## config.mk

```make
export PLATFORM = ihp-sg13g2
export DESIGN_NAME = calc_sched
export DESIGN_NICKNAME = d
export VERILOG_FILES = /design/src/rtl/calc_pkg.sv /design/src/rtl/calc_sched_rr_arb2.sv /design/src/rtl/calc_sched.sv
export SDC_FILE = /design/constraint.sdc
export NUM_CORES = 1
export LEC_CHECK = 0
export ABC_AREA = 0
export BUFFER_PORTS_ARGS = -buffer_cell sg13g2_buf_2
export CELL_PAD_IN_SITES_DETAIL_PLACEMENT = 0
export CELL_PAD_IN_SITES_GLOBAL_PLACEMENT = 1
export CORE_MARGIN = 25
export CORE_UTILIZATION = 25
export DETAILED_ROUTE_END_ITERATION = 8
export MAX_ROUTING_LAYER = Metal4
export PLACE_DENSITY_LB_ADDON = 0.1
export SETUP_SLACK_MARGIN = 0.05
export SLEW_MARGIN = 40
export SYNTH_ARGS = -nofsm -noshare
export SYNTH_HDL_FRONTEND = slang
export SYNTH_HIERARCHICAL = 1
export SYNTH_SLANG_ARGS = --single-unit
export TNS_END_PERCENT = 20
```

## constraint.sdc

```tcl
create_clock -name clk -period 3.05 [get_ports clk]
set_clock_uncertainty 0.05 [all_clocks]
set_input_delay 0.915 -clock clk [delete_from_list [all_inputs] [get_ports clk]]
set_output_delay 0.915 -clock clk [all_outputs]
set_load 0.005 [all_outputs]
```

## src/rtl/calc_pkg.sv

```systemverilog
package calc_pkg;

  localparam logic [2:0] OP_ADD = 3'b000;
  localparam logic [2:0] OP_SUB = 3'b001;
  localparam logic [2:0] OP_MUL = 3'b010;
  localparam logic [2:0] OP_DIV = 3'b011;
  localparam logic [2:0] OP_MOD = 3'b110;

  typedef enum logic [1:0] {
    IDLE = 2'd0,
    WAIT = 2'd1,
    DONE = 2'd2
  } state_t;

  function automatic logic op_legal(input logic [2:0] op);
    case (op)
      OP_ADD, OP_SUB, OP_MUL, OP_DIV, OP_MOD: return 1'b1;
      default:                                return 1'b0;
    endcase
  endfunction

endpackage

```

## src/rtl/calc_sched_rr_arb2.sv

```systemverilog
module rr_arb2 (
  input  logic [1:0] valid,
  input  logic       ptr,
  input  logic       advance,
  output logic [1:0] grant
);

  always_comb begin
    grant = '0;
    if (advance) begin
      case (valid)
        2'b01:   grant = 2'b01;
        2'b10:   grant = 2'b10;
        2'b11:   grant = ptr ? 2'b10 : 2'b01;
        default: grant = '0;
      endcase
    end
  end

endmodule

```

## src/rtl/calc_sched.sv

```systemverilog
module calc_sched
  import calc_pkg::*;
#(
  parameter int unsigned WIDTH = 64,
  parameter int unsigned LAT   = 2
) (
  input  logic             clk,
  input  logic             rst_n,
  input  logic             req0_valid,
  output logic             req0_ready,
  input  logic [2:0]       req0_op,
  input  logic [WIDTH-1:0] req0_a,
  input  logic [WIDTH-1:0] req0_b,
  input  logic             req1_valid,
  output logic             req1_ready,
  input  logic [2:0]       req1_op,
  input  logic [WIDTH-1:0] req1_a,
  input  logic [WIDTH-1:0] req1_b,
  output logic [2:0]       dp_op,
  output logic [WIDTH-1:0] dp_a,
  output logic [WIDTH-1:0] dp_b,
  input  logic [WIDTH-1:0] dp_out,
  output logic             res_valid,
  input  logic             res_ready,
  output logic [WIDTH-1:0] res_data,
  output logic             res_src,
  output logic             res_err
);

  localparam int unsigned CNT_W = 4;

  state_t             state_q, state_d;
  logic               ptr_q, ptr_d;
  logic [CNT_W-1:0]   cnt_q, cnt_d;
  logic               src_q, src_d;
  logic [2:0]         dp_op_q, dp_op_d;
  logic [WIDTH-1:0]   dp_a_q, dp_a_d;
  logic [WIDTH-1:0]   dp_b_q, dp_b_d;
  logic [WIDTH-1:0]   res_data_q, res_data_d;
  logic               res_err_q, res_err_d;

  logic [1:0]         grant;
  logic [2:0]         sel_op;
  logic [WIDTH-1:0]   sel_a, sel_b;

  // rst_n gates the grant so ready is 0 while reset is held, not just after it
  rr_arb2 u_arb (
    .valid   ({req1_valid, req0_valid}),
    .ptr     (ptr_q),
    .advance ((state_q == IDLE) && rst_n),
    .grant   (grant)
  );

  always_comb begin
    state_d    = state_q;
    ptr_d      = ptr_q;
    cnt_d      = cnt_q;
    src_d      = src_q;
    dp_op_d    = dp_op_q;
    dp_a_d     = dp_a_q;
    dp_b_d     = dp_b_q;
    res_data_d = res_data_q;
    res_err_d  = res_err_q;
    sel_op     = grant[1] ? req1_op : req0_op;
    sel_a      = grant[1] ? req1_a  : req0_a;
    sel_b      = grant[1] ? req1_b  : req0_b;

    case (state_q)
      IDLE: begin
        if (|grant) begin
          src_d = grant[1];
          ptr_d = grant[0];
          if (!op_legal(sel_op) ||
              (((sel_op == OP_DIV) || (sel_op == OP_MOD)) && (sel_b == '0))) begin
            res_err_d  = 1'b1;
            res_data_d = '0;
            state_d    = DONE;
          end else begin
            dp_op_d = sel_op;
            dp_a_d  = sel_a;
            dp_b_d  = sel_b;
            cnt_d   = CNT_W'(LAT - 1);
            state_d = WAIT;
          end
        end
      end
      WAIT: begin
        if (cnt_q == '0) begin
          res_data_d = dp_out;
          res_err_d  = 1'b0;
          state_d    = DONE;
        end else begin
          cnt_d = cnt_q - 4'd1;
        end
      end
      DONE: begin
        if (res_ready) state_d = IDLE;
      end
      default: state_d = IDLE;
    endcase
  end

  always_ff @(posedge clk or negedge rst_n) begin
    if (!rst_n) begin
      state_q    <= IDLE;
      ptr_q      <= 1'b0;
      cnt_q      <= '0;
      src_q      <= 1'b0;
      dp_op_q    <= '0;
      dp_a_q     <= '0;
      dp_b_q     <= '0;
      res_data_q <= '0;
      res_err_q  <= 1'b0;
    end else begin
      state_q    <= state_d;
      ptr_q      <= ptr_d;
      cnt_q      <= cnt_d;
      src_q      <= src_d;
      dp_op_q    <= dp_op_d;
      dp_a_q     <= dp_a_d;
      dp_b_q     <= dp_b_d;
      res_data_q <= res_data_d;
      res_err_q  <= res_err_d;
    end
  end

  assign req0_ready = grant[0];
  assign req1_ready = grant[1];
  assign dp_op      = dp_op_q;
  assign dp_a       = dp_a_q;
  assign dp_b       = dp_b_q;
  assign res_valid  = (state_q == DONE);
  assign res_data   = res_data_q;
  assign res_src    = src_q;
  assign res_err    = res_err_q;

endmodule

```

==> results of run 1 <==
-- cell usage in the layout, fill, tap and decap left out, types with 2 or more instances in the layout --
cell type  netlist  layout
nand2b_1         5       5
nand4_1          4       4
mux2_1         323     323
and2_1          67      67
or2_1            3       3
or4_1            7       7
dfrbpq_1       204     204
nand2_1         10      10
buf_8            3       7
a21oi_1          3       3
inv_1            4       4
buf_2            7     543
nor3_1           9       9
nor2b_1          3       3
a21oi_2          2       2
nand2_2          2       2
o21ai_1          9       9
a22oi_1          5       5
buf_4            9       9
or3_1            2       2
nor2_1           8       8
and4_1           3       3
nor4_1          23      23
buf_16          10      28
buf_1           20      88
-- path summary, 6_finish.rpt --
path / start / depth (start not counted) / slack [ps] / to
setup / recovery: rst_n / 14 / 370 / res_data[27]
hold / removal: res_err / 2 / 240 / res_err
setup reg to reg: state_q[1] / 14 / 500 / res_data[27]
hold reg to reg: res_err / 2 / 240 / res_err
max in group asynchronous: rst_n / 8 / 580 / dp_a[43]
min in group asynchronous: rst_n / 2 / 910 / res_data[14]
-- power by group through the flow --
stage          Sequential (W)  Clock [W]  Combinational [W]
2_1_floorplan         0.00582          0            0.00177
3_3_place_gp          0.00589          0            0.00349
3_5_place_dp          0.00588          0            0.00347
4_1_cts               0.00587    0.00230            0.00346
5_1_grt               0.00598    0.00240            0.00370
6_report              0.00585    0.00225            0.00337
-- cell type report --
class                           instances  area (um^2)  area share
Clock buffer                           33         1390      0.0562
Clock inverter                          1         10.9    0.000441
Inverter                                4         21.8    0.000882
Multi-Input combinational cell        493         7530       0.305
Sequential cell                       204         9990       0.405
Timing Repair Buffer                  642         5740       0.233
-- sequential cells by signal (all words and copies together), names as in the netlist --
| register | flops |
|---|---|
| state_q | 2 |
| res_err | 1 |
| dp_b | 64 |
| cnt_q | 4 |
| res_src | 1 |
| dp_op | 3 |
| ptr_q | 1 |
| res_data | 64 |
| dp_a | 64 |
-- cells by family after synthesis --
kind of cell           synth area share
and+or+nand+nor                  0.0794
DFF                               0.543
muxes                             0.318
AOI/OAI and AO/OA                0.0112
buffers and inverters            0.0481
-- stage by stage --
step | setup slack (ps) | power [W] | instances | hold slack (ps)
final | 367 | 0.0115 | 1377 | 238
after global routing | 148 | 0.0121 | 1377 | 267
after CTS | 309 | 0.0116 | 1377 | 245
after detailed placement | -16.4 | 0.00934 | 1343 | 235
after global placement | 49.7 | 0.00938 | 1343 | 233
after floorplan | 614 | 0.00759 | 750 | 218
-- cell usage after synthesis --
cell type / instances
inv_1: 4
a21oi_2: 2
buf_2: 7
buf_8: 3
a221oi_1: 1
buf_4: 9
mux2_1: 323
or3_1: 2
nand2_2: 2
nor2b_1: 3
o21ai_1: 9
nor2_2: 1
and3_1: 1
nand4_1: 4
a21oi_1: 3
and2_1: 67
nand2b_1: 5
nor4_2: 1
and4_1: 3
nand3_1: 1
nor4_1: 23
nand2_1: 10
buf_16: 10
dfrbpq_1: 204
or2_1: 3
nor2_1: 8
a22oi_1: 5
nor3_1: 9
buf_1: 20
or4_1: 7
-- routing by layer --
layer   wire length (um)  part of all wire  vias up
Metal5                 0                 0        -
Metal4               315            0.0053        0
Metal3             30400              0.51       48
Metal2             29000              0.49     3629
Metal1                 -                 -     4116
-- worst max-delay path, cell delays in order --
cell,delay (ps)
buf_2,70
and2_1,90
nand2_2,40
a21oi_2,50
buf_2,160
nor4_2,150
and4_1,180
nand4_1,200
a221oi_1,190
buf_2,150
o21ai_1,250
buf_4,170
buf_1,120
and2_1,80
==> reports/results.ini, run 1 <==
[global_route]
metal4_usage = 0
antenna_found_initial = 0
grt_max_degree = 9
grtUsagemetal3 = 0.133
grt_first_pass_wirelength_um = 80100
first_global_vias = 9237
grt.overflow.total = 0
grt_use_metal2 = 0.158
grtUsageTotal = 0.100
top_usage_layer = Metal2

[clock_network]
root_buffer = buf_8
cts_tree = built
cts_max_path_buffers = 3
clock-sinks = 204
clock_latency_ps = 300
h-tree-depth = 2
clkTransAtPathRegs_ps = 30
holdBufCountCts = 0
postCtsSetupBuffers = 0
cts.repair.resized = 0
cts_buffers = 31

[drt]
routed_wl_um = 59700
drtIter0Drc = 320
drc = 0
dr.pass1.iters = 4
wl_per_cell_um = 43.4
final_antenna_net_count = 0
num_vias = 7793
viasPerCell = 5.66

[sta]
hold_violations = 0
setup_viol = 0
min_period_over_period = 0.880
fanout_violations = 0
fin_crit_ps = 2680
slew_headroom = 0.813
finalMaxSlewViolations = 0
max_freq_mhz = 373
worstMarginPinSlew_ps = 468
rsz0062_at_grt = false
fin_tns_setup_ps = 0

[die]
dieArea_um2 = 103000
start_util = 0.253
rows = 71
io_pins = 531
die_y_um = 321
tapCellCount = 0
core_um2 = 72700
dieWidth_um = 321

[job]
drv_cap = 0

[power_and_ir_drop]
ir_worst_vdd_uv = 5060
power.switching_w = 0.00256
combPwrFrac = 0.294
p_per_area_nw_per_um2 = 464
p_int_w = 0.00890
switching_share = 0.223
p_leak_nw = 3170
seqPwrFrac = 0.510
power_frac_clock = 0.196

[critical_path]
end_kind = register
startpoint_type = primary input
cp.required_ps = 3190
cp_max_fo = 8
cp.arrival_ps = 2820
path_class = primary input to register

[status]
status = completed

[logic_synthesis]
synth_area_leader_cell = dfrbpq_1
synth_top_area_frac = 0.543
syn-num-nets = 1081
ys_ff_latch = 204
ys_types = 30
synth_area_leaders = dfrbpq_1 54%, mux2_1 32%, and2_1 3.3%
ys_warn_count = 4
syn-cell-area_um2 = 18400
syn_avg_cell_area_um2 = 24.5
yosysSeqAreaShare = 0.543
syn_inst = 750

[layout]
fin_util = 0.340
antenna_cells = 0
drive_gt1_frac = 0.431
n_fill_cell = 4706
fin_nets = 1707
fin_area_um2 = 24700
syn2layout_area_growth_pct = 34.1

[place]
port_buffers = 530
dpl_cell_area_um2 = 23300
globalplace.congestion = 0.778
dpl.hpwl_um = 51700

[worst_hold_path]
min_path_type = register to register

(Power assumes the default switching activity.)
==> run 2: changes to the inputs <==
Clock period 3.05 ns to 2.7 ns, I/O delays scaled along.
==> reports/results.ini, run 2 (synthesis gave the netlist of run 1 again) <==
[critical_path]
crit-reg2reg-launch = state_q[1]
reg2reg_depth = 14  ; unchanged
end_kind = register
slowest_stage = a221oi_1
r2r_end = dp_b[3]
cp.required_ps = 2840  ; -350 ps
cp_max_fo = 8  ; unchanged
endpoint = dp_b[3]
startpoint_type = primary input
path_class = primary input to register
max_stage_delay_ps = 210  ; -40 ps
ff2ff_setup_slack_ps = 390  ; -110 ps
critPathLaunch = rst_n
cp.arrival_ps = 2580  ; -240 ps
cpMostUsedCell = buf_2
cp_cell_sequence = buf_2 -> and2_1 -> nand2_2 -> a21oi_2 -> buf_4 -> nor4_2 -> and4_1 -> nand4_1 -> a221oi_1 -> buf_2 -> nor2_2 -> buf_4 -> buf_2 -> mux2_1

[sta]
hold_violations = 0  ; unchanged
fin_tns_setup_ps = 0  ; unchanged
slew_headroom = 0.844  ; +0.0307
finalMaxSlewViolations = 0  ; unchanged
worstMarginPinSlew_ps = 391  ; -77.1 ps
fin_crit_ps = 2430
min_period_over_period = 0.902
fanout_violations = 0  ; unchanged
setup_viol = 0  ; unchanged
rsz0062_at_grt = false
max_freq_mhz = 411

[drt]
routed_wl_um = 60100  ; +0.54%
num_vias = 7926  ; +1.7%
viasPerCell = 5.72  ; +1.1%
wl_per_cell_um = 43.4  ; about the same
final_antenna_net_count = 0  ; unchanged
drc = 0  ; unchanged
dr.pass1.iters = 4  ; unchanged
drtIter0Drc = 292  ; -8.8%

[clock_network]
holdBufCountCts = 0  ; unchanged
postCtsSetupBuffers = 0  ; unchanged
cts_max_path_buffers = 3  ; unchanged
clkTransAtPathRegs_ps = 30  ; about the same
clock-sinks = 204  ; unchanged
cts.repair.resized = 0  ; unchanged
cts_tree = built
clock_latency_ps = 310  ; about the same
root_buffer = buf_8
cts_buffers = 31  ; unchanged
h-tree-depth = 2  ; unchanged

[die]
core_um2 = 72700  ; unchanged
tapCellCount = 0  ; unchanged
die_y_um = 321  ; unchanged
dieWidth_um = 321  ; unchanged
start_util = 0.253  ; unchanged
dieArea_um2 = 103000  ; unchanged
io_pins = 531  ; unchanged
rows = 71  ; unchanged

[layout]
fin_area_um2 = 24900  ; +0.98%
drive_gt1_frac = 0.439  ; +0.00762
antenna_cells = 0  ; unchanged
final_cells = 1385  ; +0.58%
syn2layout_area_growth_pct = 35.4
fin_nets = 1715  ; +0.47%
mostFrequentLayoutCells = 540 x buf_2, 323 x mux2_1, 204 x dfrbpq_1
final_common_cell = buf_2

[power_and_ir_drop]
p_int_w = 0.0101  ; +14%
p_per_area_nw_per_um2 = 523  ; +13%
p_leak_nw = 3150  ; -0.57%
power_frac_clock = 0.196  ; about the same
ir_worst_vdd_uv = 8530  ; +68%
seqPwrFrac = 0.507  ; -0.003
switching_share = 0.225  ; +0.00159
power.switching_w = 0.00293  ; +15%
combPwrFrac = 0.297  ; +0.003

[global_route]
grt.overflow.total = 0  ; unchanged
antenna_found_initial = 0  ; unchanged
grtUsageTotal = 0.101  ; +0.000670
first_global_vias = 9262  ; +0.27%
grt_max_degree = 9  ; unchanged
grt_first_pass_wirelength_um = 80500  ; +0.53%

[status]
status = completed

[job]
drv_cap = 0  ; unchanged

[worst_hold_path]
min_path_type = register to register

[place]
port_buffers = 530  ; unchanged
globalplace.congestion = 0.779  ; +0.12%
dp_cells = 1351  ; +0.60%
dpl_cell_area_um2 = 23500  ; +1.0%
dpl.hpwl_um = 51900  ; +0.45%

## run 2: cell type report
class                      count  area, um^2
multi-input combinational    493        7530
fill                        4733       47700
clock buffer                  33        1390
clock inverter                 1        10.9
sequential                   204        9990
inverter                       4        21.8
timing repair buffer         650        5990
## run 2: power groups by stage
| stage | Sequential, W | Combinational, W | Clock [W] |
|---|---|---|---|
| floorplan | 0.00658 | 0.00200 | 0 |
| global placement | 0.00665 | 0.00400 | 0 |
| detailed placement | 0.00663 | 0.00400 | 0 |
| CTS | 0.00663 | 0.00399 | 0.00260 |
| global route | 0.00674 | 0.00426 | 0.00273 |
| finish | 0.00661 | 0.00388 | 0.00256 |
## run 2: per-stage QoR
step | hold slack, ps | utilization | power [W] | setup slack [ps]
after floorplan | 218 | - | 0.00858 | 369
after global placement | 230 | 0.324 | 0.0107 | -70.4
after detailed placement | 231 | 0.324 | 0.0106 | -107
after CTS | 239 | 0.343 | 0.0132 | 235
after global routing | 258 | 0.343 | 0.0137 | 134
final | 241 | 0.343 | 0.0130 | 265
## run 2: worst min-delay path by stage
stage | start | to | cells after the start
after floorplan | cnt_q[3] | cnt_q[3] | 2
after CTS | res_err | res_err | 2
after global routing | res_err | res_err | 2
final | res_err | res_err | 2
after detailed placement | res_err | res_err | 2
after global placement | res_err | res_err | 2
## run 2: critical path, delay by kind of cell
kind | cells | cell delay [ps]
multiplexers | 1 | 140
buffers and inverters | 5 | 570
AND/OR/NAND/NOR | 6 | 790
AO/OA/AOI/OAI | 2 | 260
## run 2: routing by layer
metal,global-route usage,up-vias,wire length (um)
Metal1,-,4142,-
Metal2,0.159,3743,28800
Metal3,0.134,41,30700
Metal4,0,0,550
Metal5,-,-,0
==> run 3: changes to the inputs <==
Settings changed: RECOVER_POWER from default to 50.
==> reports/results.ini, run 3 (synthesis gave the netlist of run 1 again) <==
[critical_path]
max_stage_delay_ps = 200  ; about the same
ff2ff_setup_slack_ps = 400  ; about the same
r2r_end = dp_b[3]
reg2reg_depth = 14  ; unchanged
end_kind = register
cp.arrival_ps = 2590  ; about the same
crit-reg2reg-launch = state_q[0]
critPathBufInv = 5  ; unchanged
cp_max_fo = 8  ; unchanged
cp_top_family = simple AND/OR/NAND/NOR gates
cp.required_ps = 2840  ; about the same
slowest_stage = a221oi_1
cp_cell_sequence = buf_1 -> and2_1 -> nand2_2 -> a21oi_2 -> buf_4 -> nor4_2 -> and4_1 -> nand4_1 -> a221oi_1 -> buf_2 -> nor2_2 -> buf_4 -> buf_2 -> mux2_1
startpoint_type = primary input
path_class = primary input to register

[die]
io_pins = 531  ; unchanged
dieArea_um2 = 103000  ; unchanged
start_util = 0.253  ; unchanged
die_y_um = 321  ; unchanged
dieWidth_um = 321  ; unchanged
rows = 71  ; unchanged
tapCellCount = 0  ; unchanged
core_um2 = 72700  ; unchanged

[clock_network]
postCtsSetupBuffers = 0  ; unchanged
clock_latency_ps = 310  ; about the same
cts_buffers = 31  ; unchanged
holdBufCountCts = 0  ; unchanged
cts.repair.resized = 0  ; unchanged
cts_tree = built
cts_max_path_buffers = 3  ; unchanged
root_buffer = buf_8
clock-sinks = 204  ; unchanged
clkTransAtPathRegs_ps = 30  ; about the same
h-tree-depth = 2  ; unchanged

[sta]
setup_viol = 0  ; unchanged
slew_headroom = 0.854  ; +0.0102
fin_crit_ps = 2450  ; +11.7 ps
finalMaxSlewViolations = 0  ; unchanged
holdWs_ps = 238  ; -3.20 ps
worstMarginPinSlew_ps = 365  ; -25.7 ps
hold_violations = 0  ; unchanged
fanout_violations = 0  ; unchanged
max_freq_mhz = 409  ; -0.48%
rsz0062_at_grt = false
min_period_over_period = 0.906  ; +0.00435

[worst_hold_path]
min_path_cells = 2  ; unchanged
min_path_type = register to register
hold_start = res_err
hold-path-endpoint = res_err

[place]
globalplace.congestion = 0.779  ; unchanged
dpl_cell_area_um2 = 23500  ; unchanged
port_buffers = 530  ; unchanged
dpl.hpwl_um = 51900  ; unchanged

[status]
status = completed

[power_and_ir_drop]
ir_worst_vdd_uv = 8400  ; -1.5%
p_leak_nw = 3150  ; about the same
total_power_w = 0.0128  ; -2.2%
p_per_area_nw_per_um2 = 519  ; -0.78%

[layout]
fin_area_um2 = 24600  ; -1.5%
fin_nets = 1715  ; unchanged
syn2layout_area_growth_pct = 33.5
drive_gt1_frac = 0.295  ; -0.144
mostFrequentLayoutCells = 340 x buf_2, 323 x mux2_1, 282 x buf_1
antenna_cells = 0  ; unchanged
final_common_cell = buf_2

[global_route]
grt.overflow.total = 0  ; unchanged
antenna_found_initial = 0  ; unchanged
grt_max_degree = 9  ; unchanged
first_global_vias = 9262  ; unchanged
grt_first_pass_wirelength_um = 80500  ; unchanged
grtUsageTotal = 0.101  ; unchanged

[drt]
drc = 0  ; unchanged
num_vias = 7973  ; +0.59%
wl_per_cell_um = 43.3  ; -0.27%
routed_wl_um = 59900  ; -0.27%
dr.pass1.iters = 4  ; unchanged
drtIter0Drc = 308  ; +5.5%
viasPerCell = 5.76  ; +0.59%
final_antenna_net_count = 0  ; unchanged

[job]
drv_cap = 0  ; unchanged

run 3: routing by layer:
layer	routed length [um]	GRT usage
Metal5	0	-
Metal4	677	0
Metal3	30700	0.134
Metal2	28500	0.159
run 3: worst max-delay path by stage:
stage                      from            to  slack (ps)  depth (start not counted)
after floorplan           rst_n       dp_a[0]         370                         14
after global placement    rst_n  res_data[58]         -70                         14
after detailed placement  rst_n  res_data[59]        -110                         14
after CTS                 rst_n  res_data[61]         230                         14
after global routing      rst_n   res_data[0]         100                         14
final                     rst_n       dp_b[3]         250                         14
run 3: area by class of cell:
cell class / instances / area (um^2)
clock buffers: 33 / 1390
clock inverters: 1 / 10.9
fillers: 4807 / 48100
inverters: 4 / 21.8
multi-input cells: 493 / 7530
flip-flops and latches: 204 / 9990
repair buffers: 650 / 5620
run 3: report_power, final:
group	switching (W)	internal, W	total (W)
Sequential	0.000466	0.00613	0.00659
Clock	0.000917	0.00164	0.00256
Combinational	0.00154	0.00206	0.00360
Total	0.00292	0.00983	0.0128
run 3: metrics by stage:
step	std cells	worst slack, ps	utilization	TNS [ps]
floorplan	750	369	-	0
global placement	1351	-70.4	0.324	-4160
detailed placement	1351	-107	0.324	-10340
CTS	1385	235	0.343	0
global route	1385	104	0.338	0
finish	1385	253	0.338	0
run 3: worst reg2reg max path, stage by stage, from the launching register on:
cell      delay (ps)
dfrbpq_1         230
nor2_1           220
and2_1           180
nand2_2           60
a21oi_2          110
buf_4            160
buf_2            140
nor4_1            70
a22oi_1           90
a221oi_1          60
buf_2            110
nor2_2           200
buf_4            200
buf_2            130
mux2_1           170
